<file path="src/rtl/vehicle_sensor_if.sv">
// Country-road vehicle sensor interface: synchronizes and debounces the loop detector,
// counts queued vehicles and raises the vehicle-waiting request X for the controller.
// Optional build macro: SENSOR_STUCK_DET_EN enables the loop stuck-high fault detector.
module vehicle_sensor_if #(
    parameter int unsigned DEBOUNCE_CYC = 4,
    parameter int unsigned DEPART_CYC   = 3,
    parameter int unsigned MAX_Q        = 15,
    parameter int unsigned STUCK_CYC    = 64
) (
    input  logic       clk,
    input  logic       clear_n,
    input  logic       loop_raw,
    input  logic [1:0] cntry,
    output logic       X,
    output logic [3:0] queue_cnt,
    output logic       ovf,
    output logic       stuck
);

    localparam int unsigned DbW = $clog2(DEBOUNCE_CYC + 1);
    localparam int unsigned TmW = $clog2(DEPART_CYC + 1);

    typedef enum logic [1:0] {StIdle, StWait, StDrain} state_e;

    logic [1:0]     rst_sync_q;
    logic           rst_n;
    logic [1:0]     sync_q;
    logic           loop_s;
    logic           db_q, db_d;
    logic [DbW-1:0] db_cnt_q, db_cnt_d;
    logic           db_prev_q;
    logic           arrival, depart, green;
    logic [3:0]     queue_cnt_q, queue_cnt_d;
    logic           ovf_q, ovf_d;
    logic [TmW-1:0] tmr_q, tmr_d;
    state_e         state_q, state_d;

    // Reset assertion is asynchronous, release is synchronized to clk.
    always_ff @(posedge clk or negedge clear_n) begin
        if (!clear_n) rst_sync_q <= '0;
        else          rst_sync_q <= {rst_sync_q[0], 1'b1};
    end
    assign rst_n = rst_sync_q[1];

    // Two-flop synchronizer for the asynchronous loop detector.
    always_ff @(posedge clk or negedge rst_n) begin
        if (!rst_n) sync_q <= '0;
        else        sync_q <= {sync_q[0], loop_raw};
    end
    assign loop_s = sync_q[1];

    // Debounce: toggle only after DEBOUNCE_CYC consecutive disagreeing samples.
    always_comb begin
        db_d     = db_q;
        db_cnt_d = '0;
        if (loop_s != db_q) begin
            if (db_cnt_q == DbW'(DEBOUNCE_CYC - 1)) db_d = ~db_q;
            else                                    db_cnt_d = db_cnt_q + 1'b1;
        end
    end

    assign arrival = db_q & ~db_prev_q;
    assign green   = (cntry == 2'd2);
    assign depart  = (state_q == StDrain) && (tmr_q == TmW'(DEPART_CYC - 1)) &&
                     (queue_cnt_q != '0);

    // Queue count: coincident arrival and departure cancel; saturate at MAX_Q.
    always_comb begin
        queue_cnt_d = queue_cnt_q;
        ovf_d       = ovf_q;
        if (arrival && !depart) begin
            if (queue_cnt_q == 4'(MAX_Q)) ovf_d = 1'b1;
            else                          queue_cnt_d = queue_cnt_q + 4'd1;
        end else if (depart && !arrival) begin
            queue_cnt_d = queue_cnt_q - 4'd1;
        end
    end

    // Service FSM; the departure timer only runs while staying in DRAIN.
    always_comb begin
        state_d = state_q;
        tmr_d   = '0;
        unique case (state_q)
            StIdle:  if (arrival) state_d = StWait;
            StWait:  if (green) state_d = StDrain;
            StDrain: begin
                if (queue_cnt_d == '0)  state_d = StIdle;
                else if (!green)        state_d = StWait;
                else                    tmr_d = depart ? '0 : tmr_q + 1'b1;
            end
            default: state_d = StIdle;
        endcase
    end

    // State registers.
    always_ff @(posedge clk or negedge rst_n) begin
        if (!rst_n) begin
            db_q        <= 1'b0;
            db_cnt_q    <= '0;
            db_prev_q   <= 1'b0;
            queue_cnt_q <= '0;
            ovf_q       <= 1'b0;
            tmr_q       <= '0;
            state_q     <= StIdle;
        end else begin
            db_q        <= db_d;
            db_cnt_q    <= db_cnt_d;
            db_prev_q   <= db_q;
            queue_cnt_q <= queue_cnt_d;
            ovf_q       <= ovf_d;
            tmr_q       <= tmr_d;
            state_q     <= state_d;
        end
    end

`ifdef SENSOR_STUCK_DET_EN
    localparam int unsigned StW = $clog2(STUCK_CYC + 1);

    logic [StW-1:0] stuck_cnt_q, stuck_cnt_d;
    logic           stuck_q, stuck_d;

    // Count consecutive debounced-high cycles; flag is sticky until reset.
    always_comb begin
        stuck_cnt_d = '0;
        stuck_d     = stuck_q;
        if (db_q) begin
            if (stuck_cnt_q == StW'(STUCK_CYC - 1)) begin
                stuck_d     = 1'b1;
                stuck_cnt_d = stuck_cnt_q;
            end else begin
                stuck_cnt_d = stuck_cnt_q + 1'b1;
            end
        end
    end

    // Stuck detector registers.
    always_ff @(posedge clk or negedge rst_n) begin
        if (!rst_n) begin
            stuck_cnt_q <= '0;
            stuck_q     <= 1'b0;
        end else begin
            stuck_cnt_q <= stuck_cnt_d;
            stuck_q     <= stuck_d;
        end
    end

    assign stuck = stuck_q;
`else
    logic unused_stuck_cyc;
    assign unused_stuck_cyc = ^STUCK_CYC;
    assign stuck            = 1'b0;
`endif

    // A stuck loop forces a request so the country road is never starved.
    assign X         = (queue_cnt_q != '0) | stuck;
    assign queue_cnt = queue_cnt_q;
    assign ovf       = ovf_q;

endmodule

</file>
<file path="config.mk">
export PLATFORM = asap7
export DESIGN_NAME = vehicle_sensor_if
export DESIGN_NICKNAME = d
export VERILOG_FILES = /design/src/rtl/vehicle_sensor_if.sv
export SDC_FILE = /design/constraint.sdc
export NUM_CORES = 1
export LEC_CHECK = 0
export BUFFER_PORTS_ARGS = -buffer_cell BUFx4_ASAP7_75t_R
export CAP_MARGIN = 5
export CORE_MARGIN = 1.5
export CORE_UTILIZATION = 51
export CORNER = BC
export CTS_BUF_LIST = BUFx16f_ASAP7_75t_R
export CTS_CLUSTER_DIAMETER = 5
export DETAILED_ROUTE_END_ITERATION = 8
export HOLD_SLACK_MARGIN = 2.0
export PLACE_DENSITY_LB_ADDON = 0.15
export SLEW_MARGIN = 10
export SYNTH_ARGS = -nofsm -noshare
export SYNTH_HDL_FRONTEND = slang
export SYNTH_SLANG_ARGS = --single-unit
</file>
<file path="constraint.sdc">
# times in ps, capacitances in fF
create_clock -name clk -period 193 [get_ports clk]
set_clock_uncertainty 20 [all_clocks]
set_input_delay 19.3 -clock clk [delete_from_list [all_inputs] [get_ports clk]]
set_output_delay 19.3 -clock clk [all_outputs]
set_load 10 [all_outputs]
</file>
# Word level (Yosys, flattened, before mapping)
# Index checks and enable logic that the tools add are counted.
# Widths: inputs -> output; s select.
[totals]
register_bits = 18
input_bits = 5
output_inout_bits = 7
elab_cells = 52
[op_classes]
add_sub_neg = 4
n_eq_ne = 10
mux = 14
n_bitwise = 3
reduce_logical = 12
[op_table]
columns = ["operator", "n"]
rows = [
  ["$mux 2", 8],
  ["$mux 4", 3],
  ["$eq 2x2->1 const B", 3],
  ["$mux 3", 2],
  ["$pmux 2 s3", 1],
  ["$add 4x1->4 const B", 1],
  ["$eq 4x4->1 const B", 1],
  ["$logic_and 1x1->1", 4],
  ["$logic_not 4->1", 1],
  ["$ne 2x2->1 const B", 2],
  ["$reduce_and 2->1", 2],
  ["$reduce_bool 4->1", 1],
  ["$sub 4x1->4 const B", 1],
  ["$add 3x1->3 const B", 1],
  ["$eq 3x2->1 const B", 1],
  ["$ne 3x2->1 const B", 1],
  ["$reduce_and 3->1", 1],
  ["$add 2x1->2 const B", 1],
  ["$eq 2x1->1 const B", 1],
  ["$logic_not 1->1", 2],
  ["$logic_not 2->1", 1],
  ["$not 1->1", 2],
  ["$and 1x1->1", 1],
  ["$ne 1x1->1", 1],
]

# Longest topological paths before layout
# Gate-level depths: netlist of the first run.
[logic_depth]
word_depth = 9
mapped_depth = 7
mapped_depth_nobuf = 5

# Least setup slack after synthesis of the first run
# Ideal clock, no wire load.
[synth_path]
path_type = "reg-to-reg"
startpoint = "register queue_cnt_q[2], in the netlist queue_cnt[2]"
endpoint = "register queue_cnt_q[1], in the netlist queue_cnt[1]"
setup_time_ps = 14.8
t_arrival_ps = 167.1
required_time_ps = 158.2
slack_ps = -8.9
path_stages_with_launch = 8
path_buffers = 2
synth_period_minus_slack_ps = 201.9
path_cell_list = "DFFASRHQNx1 > BUFx6f > AND4x1 > OR5x1 > BUFx6f > OR3x1 > NAND2x1 > AO221x2"
[synth_via]
elab_chain_len = 5
elab_cells_between_ends = 9
[synth_lines]
columns = ["element", "line", "text"]
rows = [
  ["start: declaration", "33", "logic [3:0] queue_cnt_q, queue_cnt_d;"],
  ["start signal: assignment", "109", "queue_cnt_q <= queue_cnt_d;"],
  ["$reduce_bool 4->1", "65", "(queue_cnt_q != '0);"],
  ["$logic_and 1x1->1", "64", "assign depart = (state_q == StDrain) && (tmr_q == TmW'(DEPART_CYC - 1)) &&"],
  ["$logic_and 1x1->1 or $logic_not 1->1 (tied branches)", "74, 71", ""],
  ["$mux 4 or $logic_and 1x1->1 (tied branches)", "74, 71", ""],
  ["$mux 4 (*)", "71", "if (arrival && !depart) begin"],
  ["via queue_cnt_d[1]", "33", ""],
]
# Mark *: on every way through the listed nets, which the timed path passes. The rest lies on a longest branch.
# A chain may end at the register's enable or synchronous reset.

# Worst setup path after layout of the first run
[layout_path]
startpoint = "register queue_cnt_q[3], in the netlist queue_cnt[3]"
endpoint = "register queue_cnt_q[0], in the netlist queue_cnt[0]"
# The elaborated chain is that of the path after synthesis.

==> results of run 1 <==
## cell usage after synthesis
| cell type | instances |
|---|---|
| AND4x1 | 6 |
| OA211x2 | 1 |
| DFFASRHQNx1 | 18 |
| INVx2 | 2 |
| BUFx6f | 4 |
| AO32x1 | 1 |
| AO221x2 | 1 |
| TIEHIx1 | 1 |
| AOI21x1 | 1 |
| OR2x2 | 2 |
| XOR2x2 | 3 |
| INVx1 | 18 |
| TIELOx1 | 1 |
| AOI211x1 | 1 |
| OR5x1 | 1 |
| BUFx2 | 1 |
| AND2x2 | 8 |
| OR3x1 | 7 |
| AND3x1 | 1 |
| OAI21x1 | 1 |
| NAND2x1 | 4 |
| XNOR2x2 | 2 |
| AO21x1 | 4 |
| OR4x1 | 3 |
| OA21x2 | 2 |
| NOR2x1 | 2 |
## per-stage QoR
stage          worst slack (ps)  std cells
3_3_place_gp              2.244        164
2_1_floorplan            -5.612        114
6_report                  3.763        178
3_5_place_dp             -1.104        164
4_1_cts                   1.907        176
5_1_grt                  0.1580        178
## cell usage in the layout, fill, tap and decap left out, drive strengths merged
cell       count
OR2            2
BUF           32
AOI211         1
AOI21          1
OR5            1
OR3            7
AND3           1
AO32           1
INV           21
AO221          1
OAI21          1
NOR2           2
OA211          1
OA21           2
TIELO          1
XNOR2          2
XOR2           3
AND2           8
NAND2          4
AO21           4
AND4           6
OR4            3
TIEHI         19
DFFASRHQN     18
## flip-flops by register name, summed over array words and instances, names as in the netlist
name	cells
db_cnt_q	3
db_prev_q	1
db_q	1
ovf	1
queue_cnt	4
rst_sync_q	2
state_q	2
sync_q	2
tmr_q	2
## area by class of cell
| cell class | count | area (sq um) | share of cell area [%] |
|---|---|---|---|
| Tap cell | 36 | 1.050 | 5.647 |
| Timing Repair Buffer | 29 | 2.624 | 14.12 |
| Tie cell | 20 | 0.8748 | 4.706 |
| Clock inverter | 1 | 0.05832 | 0.3137 |
| Inverter | 20 | 0.9040 | 4.863 |
| Sequential cell | 18 | 6.823 | 36.71 |
| Clock buffer | 3 | 0.9623 | 5.176 |
| Multi-Input combinational cell | 51 | 5.293 | 28.47 |
## report_power, final
group          internal (mW)  switching, mW  total, mW
registers              0.182         0.0284      0.211
clock network          0.143         0.0578      0.201
logic                  0.201          0.221      0.422
## per-layer routing
metal  GRT usage [%]  part of all wire (%)  routed length, um  vias to the layer above
M6                 0                     0                  0                        0
M1                 -                     -                  -                      379
M4             2.300                   9.6                 22                        8
M7                 0                     0                  0                        -
M5             1.661                   3.5                  8                        0
M2             8.506                    35                 81                      506
M3             9.392                    51                118                       40
## critical path, delay by kind of cell, from the launching register on
kind                   cells  cell delay (ps)
AND/OR/NAND/NOR            4               91
buffers and inverters      2               24
flip-flops                 1               41
## what timing repair did
action | in CTS | in global routing
hold buffers | 7 | 1
hold endpoints to repair | 4 | 1
pin swaps | 1 | 2
setup buffers | 1 | 1
endpoints found under the setup margin | 1 | 1
## how the worst max path moves through the flow
stage | start | end | slack (ps)
2_1_floorplan | queue_cnt[2] | queue_cnt[1] | -6
3_3_place_gp | queue_cnt[0] | queue_cnt[1] | 2
3_5_place_dp | queue_cnt[1] | queue_cnt[1] | -1
4_1_cts | queue_cnt[1] | queue_cnt[0] | 2
5_1_grt | queue_cnt[3] | queue_cnt[0] | 0.2
6_report | queue_cnt[3] | queue_cnt[0] | 4
## kinds of logic (layout without fill, tap and decap cells)
group	count (synthesis)	in the layout	synth area share, %
other cells	2	20	0.6356
xor+xnor	5	5	5.826
buf+inv	25	53	11.33
compound gates	12	12	9.852
flops	18	18	49.58
simple gates	34	34	22.78
==> reports/results.ini, run 1 <==
[pwr]
power_uw=834.1
vdd_ir_drop_max_mv=19.57
power_density_mw_per_mm2=44870
p_leak_nw=9.975

[critical_path]
reg2reg_from=queue_cnt[3]
timing.critical_path.cells=AND4x1 > OR5x1 > BUFx6f > INVx2 > OR3x1 > AND4x1
rrSetupSlack_ps=4
cp_max_fo=4
reg2reg_depth=6
cp_slowest_cell=DFFASRHQNx1
crit_top_cell=AND4x1
cpPeakStageDelay_ps=41
startpoint_type=register
cp.required_ps=188
arrival_ps=184
cp-end-kind=register
reg2reg_to=queue_cnt[0]
worstSetupPathType=reg2reg

[timing]
slew_viol_final=0
post-route-min-period_ps=189.2
hold_violations=0
worstMarginPinSlew_ps=96.65
finalCritPeriodShare_pct=98.05
slew_headroom_pct=69.80
timing.fmax_mhz=5284
setup_viol=0
hold_slack_ps=2.371
setup_tns_ps=0
grt_setup_unrepaired=false

[logic_synthesis]
synth.distinct_cells=26
ys_seq_area_share_pct=49.58
synthCells=96
post-synth-top-area-cell=DFFASRHQNx1
synthTopCellsByArea=DFFASRHQNx1 (50%), INVx1 (5.7%), AND2x2 (5.1%), AND4x1 (4.4%), OR3x1 (4.4%)
avgSynthCellArea_sq_um=0.1434
post-synth-top-area-fraction_pct=49.58
synth-seq-cells=18
syn-cell-area_sq_um=13.76
yosys_warnings=1

[floorplan]
start_util_pct=55.21
die_width_um=8.194
io_pins=12
core-area_sq_um=24.93
die-area_sq_um=67.14
die_h_um=8.194
std_cell_rows=18

[placed_design]
portBuffers=10
placed_area_sq_um=16.75
finalWeightedCongestion=0.5168
dp_hpwl_um=169.5

[global_routing]
gr-total-overflow=0
grt_max_degree=17
grt_pass1_wl_um=386
grt_usage_pct=4.477
grt_pass1_vias=885

[layout]
syn2layout_area_growth_pct=35.06
post-route-util_pct=74.56
drive_above_1_share_pct=38.03
finalInstanceArea_sq_um=18.59
insertedDiodeCount=0
nets=148
nFillCells=136

[clock_network]
cts.path.max_buffers=2
cts_resized=0
numCtsBuffers=3
cts_max_level=1
cts.clk_slew.worst_paths_ps=8
worstSkewPairLatency_ps=28
clock-root-buffer=BUFx16f
cts_tree=done
clock-sinks=18

[status]
status=finished, final reports clean

[drt]
wl_per_cell_um=1.292
drtIter0Drc=23
dr_total_vias=933
firstDrtPassIters=3
wl_um=230
drc=0
vias_per_cell=5.242
ant_nets=0

[worst_hold_path]
hold_path_class=in2async

[run]
maxCapViolations=0

No activity file was read; power rests on OpenSTA's default activity.
==> run 2, diff against run 1 <==
CORE_ASPECT_RATIO = 0.8   (was not set)
==> reports/results.ini, run 2 (synthesis results as in run 1) <==
[floorplan]
die_h_um=7.646  ; was 8.194 um
start_util_pct=55.14  ; was 55.21%
die_width_um=8.808  ; was 8.194 um
core-area_sq_um=24.96  ; was 24.93 sq um
std_cell_rows=16  ; was 18
io_pins=12  ; unchanged
die-area_sq_um=67.35  ; was 67.14 sq um

[layout]
mostFrequentLayoutCells=TIEHIx1 (19), INVx1 (18), DFFASRHQNx1 (18)  ; unchanged
nFillCells=132  ; was 136
syn2layout_area_growth_pct=35.27  ; was 35.06%
insertedDiodeCount=0  ; unchanged
finalInstanceArea_sq_um=18.62  ; was 18.59 sq um
nets=151  ; was 148
fin_cells=176  ; was 178
drive_above_1_share_pct=38.89  ; was 38.03%
largest_reg_flops=4  ; unchanged
layout_commonest_cell=TIEHIx1  ; unchanged

[drt]
m4_length_um=31  ; was 22 um
wl_um=242  ; was 230 um
m3_length_um=117  ; was 118 um
firstDrtPassIters=2  ; was 3
ant_nets=0  ; unchanged
wl_per_cell_um=1.375  ; was 1.292 um
dr_total_vias=1008  ; was 933
highest_layer=M5  ; unchanged
vias_per_cell=5.727  ; was 5.242
drc=0  ; unchanged
drtIter0Drc=49  ; was 23
wl_m2_um=85  ; was 81 um

[clock_network]
clock-root-buffer=BUFx16f  ; unchanged
cts.clk_slew.worst_paths_ps=8  ; about the same
cts_max_level=1  ; unchanged
cts_resized=0  ; unchanged
cts.path.max_buffers=2  ; unchanged
worstSkewPairLatency_ps=28  ; about the same
clock-sinks=18  ; unchanged
cts_tree=done  ; unchanged
numCtsBuffers=3  ; unchanged

[global_routing]
gr-total-overflow=0  ; unchanged
grt_pass1_vias=951  ; was 885
grt_pass1_wl_um=419  ; was 386 um
grt_usage_pct=4.805  ; was 4.477%
grt_max_degree=17  ; unchanged

[worst_hold_path]
min_from=cntry[0]
hold_path_class=in2reg  ; was in2async
min_path_cells=4

[critical_path]
cp-end-kind=register  ; unchanged
cp-startpoint=queue_cnt[2]  ; was queue_cnt[3]
reg2reg_from=queue_cnt[2]  ; was queue_cnt[3]
cp_max_fo=5  ; was 4
reg2reg_depth=5  ; was 6
arrival_ps=187  ; was 184 ps
cp.required_ps=186  ; was 188 ps
startpoint_type=register  ; unchanged
worstSetupPathType=reg2reg  ; unchanged

[timing]
worst_slack_ps=-1.096  ; was 3.763 ps
post-route-min-period_ps=194.1  ; was 189.2 ps
setup_viol=1  ; was 0
slew_viol_final=0  ; unchanged
finalCritPeriodShare_pct=100.6  ; was 98.05%
slew_headroom_pct=69.84  ; was 69.80%
timing.fmax_mhz=5152  ; was 5284 MHz
hold_violations=0  ; unchanged
worstMarginPinSlew_ps=96.51  ; was 96.65 ps
grt_setup_unrepaired=true  ; was false

[placed_design]
placed_area_sq_um=16.64  ; was 16.75 sq um
finalWeightedCongestion=0.4951  ; was 0.5168
dp_hpwl_um=173.8  ; was 169.5 um
placedCellCount=160  ; was 164
portBuffers=10  ; unchanged
place_ws_ps=1.589  ; was -1.104 ps

[pwr]
p_comb_share_pct=52.5  ; was 50.6%
pwr-share-seq_pct=24.8  ; was 25.3%
p_sw_uw=309.8  ; was 307.5 uW
p_leak_nw=9.907  ; was 9.975 nW
swShare_pct=36.29  ; was 36.87%
intPower_uw=543.9  ; was 526.5 uW
clockPowerShare_pct=22.7  ; was 24.1%
power_density_mw_per_mm2=45850  ; was 44,870 mW/mm^2
power_uw=853.7  ; was 834.1 uW
vdd_ir_drop_max_mv=21.68  ; was 19.57 mV

[status]
status=finished with violations  ; was finished, final reports clean
violations=setup timing

[run]
maxCapViolations=0  ; unchanged

==> run 2: cell count changes in the layout (fill, tap and decap cells not counted) <==
| cell | before | now |
|---|---|---|
| BUFx3 | 10 | 14 |
| BUFx6f | 1 | 0 |
| INVx2 | 3 | 2 |
==> run 2: worst max-delay path, stage by stage (launching register included) <==
cell and delay (ps):
DFFASRHQNx1 42, AND4x1 18, OR5x1 46, BUFx3 21, NOR2x1 8, AO221x2 24
==> run 2: layout make-up <==
| type | count | area [sq um] | share of cell area, % |
|---|---|---|---|
| sequential | 18 | 6.823 | 36.65 |
| inverter | 20 | 0.9040 | 4.855 |
| tap | 32 | 0.9331 | 5.012 |
| tie | 20 | 0.8748 | 4.699 |
| timing repair buffer | 32 | 2.829 | 15.19 |
| multi-input combinational | 51 | 5.293 | 28.43 |
| clock buffer | 3 | 0.9623 | 5.168 |
==> run 2: through the flow <==
step | TNS (ps) | hold slack, ps | utilization (%)
2_1_floorplan | -5.612 | -17.60 | -
3_3_place_gp | 0 | -3.639 | 66.65
3_5_place_dp | 0 | -3.543 | 66.65
4_1_cts | 0 | 3.341 | 72.84
5_1_grt | -3.298 | 5.025 | 74.59
6_report | -1.096 | 3.169 | 74.59
==> run 2: power by group through the flow <==
| stage | registers (mW) | clock network [mW] | logic [mW] |
|---|---|---|---|
| after floorplan | 0.214 | 0 | 0.342 |
| after global placement | 0.212 | 0 | 0.411 |
| after detailed placement | 0.213 | 0 | 0.412 |
| after CTS | 0.212 | 0.196 | 0.417 |
| after global routing | 0.215 | 0.201 | 0.462 |
| final | 0.212 | 0.194 | 0.448 |
==> run 2: repair_timing <==
action / 4_1_cts / 5_1_grt
hold endpoints to repair: 4 / 0
endpoints found under the setup margin: 0 / 2
hold buffers: 8 / 0
setup buffers: 0 / 5
==> run 2: final timing paths <==
path,endpoint,slack (ps)
min in group asynchronous,rst_sync_q[1],13
setup reg to reg,queue_cnt[1],-1
hold / removal,state_q[0],3
max in group asynchronous,ovf,106
hold reg to reg,rst_sync_q[1],12
setup / recovery,queue_cnt[1],-1
==> run 2: routing by layer <==
layer	vias to the layer above	track usage [%]
M7	-	0
M6	0	0
M5	0	1.453
M4	9	2.005
M3	77	9.508
M2	538	10.46
M1	384	-
==> run 3, diff against run 2 <==
RECOVER_POWER = 100   (was not set)
==> reports/results.ini, run 3 (synthesis results as in run 1) <==
[global_routing]
grt_usage_pct=4.805  ; unchanged
top_usage_layer=M2  ; unchanged
use_m4_pct=2.005  ; unchanged
grt_max_degree=17  ; unchanged
gr-total-overflow=0  ; unchanged
use_m2_pct=10.46  ; unchanged
grt_pass1_vias=951  ; unchanged
grt_pass1_wl_um=419  ; unchanged
grtUsagem3_pct=9.508  ; unchanged

[timing]
worstMarginPinSlew_ps=96.75  ; was 96.51 ps
timing.fmax_mhz=5127  ; was 5152 MHz
post-route-min-period_ps=195.1  ; was 194.1 ps
hold_violations=0  ; unchanged
hold_slack_ps=3.170  ; was 3.169 ps
finalCritPeriodShare_pct=101.1  ; was 100.6%
slew_viol_final=0  ; unchanged
worst_slack_ps=-2.055  ; was -1.096 ps
slew_headroom_pct=69.76  ; was 69.84%
grt_setup_unrepaired=true  ; unchanged
setup_tns_ps=-2.055  ; was -1.096 ps
setup_viol=1  ; unchanged

[critical_path]
cp-startpoint=queue_cnt[2]  ; unchanged
reg2reg_from=queue_cnt[2]  ; unchanged
crit_family=simple AND/OR/NAND/NOR gates  ; unchanged
cp_slowest_cell=OR5x1  ; unchanged
cp-end-kind=register  ; unchanged
arrival_ps=188  ; was 187 ps
startpoint_type=register  ; unchanged
critPathBufInv=1  ; unchanged
cp.required_ps=186  ; about the same
cpPeakStageDelay_ps=46  ; about the same
worstSetupPathType=reg2reg  ; unchanged
timing.critical_path.cells=AND4x1 > OR5x1 > BUFx3 > NOR2x1 > AO221x2  ; unchanged
cp_max_fo=5  ; unchanged

[clock_network]
clock-sinks=18  ; unchanged
clock-root-buffer=BUFx16f  ; unchanged
cts_tree=done  ; unchanged
cts.path.max_buffers=2  ; unchanged
worstSkewPairLatency_ps=28  ; about the same
cts_max_level=1  ; unchanged
numCtsBuffers=3  ; unchanged
cts.clk_slew.worst_paths_ps=8  ; about the same

[floorplan]
core-area_sq_um=24.96  ; unchanged
start_util_pct=55.14  ; unchanged
std_cell_rows=16  ; unchanged
die_h_um=7.646  ; unchanged
die_width_um=8.808  ; unchanged
io_pins=12  ; unchanged
die-area_sq_um=67.35  ; unchanged

[pwr]
pwr-share-seq_pct=25.1  ; was 24.8%
p_leak_nw=9.647  ; was 9.907 nW
p_comb_share_pct=51.9  ; was 52.5%
vdd_ir_drop_max_mv=21.46  ; was 21.68 mV
p_sw_uw=307.7  ; was 309.8 uW
clockPowerShare_pct=23.0  ; was 22.7%
swShare_pct=36.65  ; was 36.29%
intPower_uw=531.8  ; was 543.9 uW
power_density_mw_per_mm2=45480  ; was 45,850 mW/mm^2

[placed_design]
portBuffers=10  ; unchanged
dp_hpwl_um=173.8  ; unchanged
placed_area_sq_um=16.64  ; unchanged
finalWeightedCongestion=0.4951  ; unchanged

[run]
maxCapViolations=0  ; unchanged

[drt]
ant_nets=0  ; unchanged
vias_per_cell=5.506  ; was 5.727
firstDrtPassIters=2  ; unchanged
drtIter0Drc=48  ; was 49
dr_total_vias=969  ; was 1,008
wl_um=241  ; was 242 um
drc=0  ; unchanged
wl_per_cell_um=1.369  ; was 1.375 um

[layout]
largest_reg_flops=4  ; unchanged
nets=151  ; unchanged
mostFrequentLayoutCells=INVx1 (19), TIEHIx1 (19), DFFASRHQNx1 (18)  ; was TIEHIx1 (19), INVx1 (18), DFFASRHQNx1 (18)
post-route-util_pct=73.95  ; was 74.59%
finalInstanceArea_sq_um=18.46  ; was 18.62 sq um
syn2layout_area_growth_pct=34.11  ; was 35.27%
insertedDiodeCount=0  ; unchanged
drive_above_1_share_pct=38.19  ; was 38.89%

[worst_hold_path]
min_from=cntry[0]  ; unchanged
hold_path_class=in2reg  ; unchanged

[status]
status=finished with violations  ; unchanged
violations=setup timing  ; unchanged

[run 3: cell count changes in the layout (fill, tap and decap cells not counted)]
cell,change
BUFx3,-2
INVx1,+1
BUFx2,+6
BUFx4,-4
INVx2,-1
[run 3: per-stage QoR]
stage,worst slack [ps],power (mW),std cells
CTS,0.8782,0.8246,171
detailed placement,1.589,0.6251,160
floorplan,-5.612,0.5567,114
global placement,4.918,0.6231,160
global route,-3.296,0.8641,176
finish,-2.055,0.8395,176
[run 3: worst min-delay path, stage by stage]
cell     delay, ps
BUFx4           15
INVx1            7
NAND2x1          7
AO21x1          14
[run 3: power by group through the flow]
| stage | logic [mW] | clock network [mW] | registers, mW |
|---|---|---|---|
| 6_report | 0.436 | 0.193 | 0.210 |
| 5_1_grt | 0.450 | 0.201 | 0.214 |
| 4_1_cts | 0.417 | 0.196 | 0.212 |
| 3_5_place_dp | 0.412 | 0 | 0.213 |
| 3_3_place_gp | 0.411 | 0 | 0.212 |
| 2_1_floorplan | 0.342 | 0 | 0.214 |
[run 3: final cells by class]
class / instances / area, sq um
Sequential cell: 18 / 6.823
Fill cell: 135 / 6.503
Multi-Input combinational cell: 51 / 5.293
Timing Repair Buffer: 32 / 2.683
Clock buffer: 3 / 0.9623
Tap cell: 32 / 0.9331
Inverter: 20 / 0.8894
Tie cell: 20 / 0.8748
[run 3: routing by layer]
| metal | routed length (um) | vias up |
|---|---|---|
| M2 | 87 | 522 |
| M6 | 0 | 0 |
| M4 | 28 | 9 |
| M7 | 0 | - |
| M5 | 7 | 0 |
| M1 | - | 384 |
| M3 | 117 | 54 |
[run 3: timing repair]
item,CTS,global route
setup buffers,0,5
endpoints found under the setup margin,0,2
hold endpoints to repair,4,0
hold buffers,8,0
gates resized for setup,0,0
[run 3: final timing paths]
check	slack, ps	cells after the start	endpoint
min	3	4	state_q[0]
min reg2reg	12	1	rst_sync_q[1]
min in group asynchronous	13	5	rst_sync_q[1]
max	-2	5	queue_cnt[1]
max in group asynchronous	105	1	ovf
max reg2reg	-2	5	queue_cnt[1]
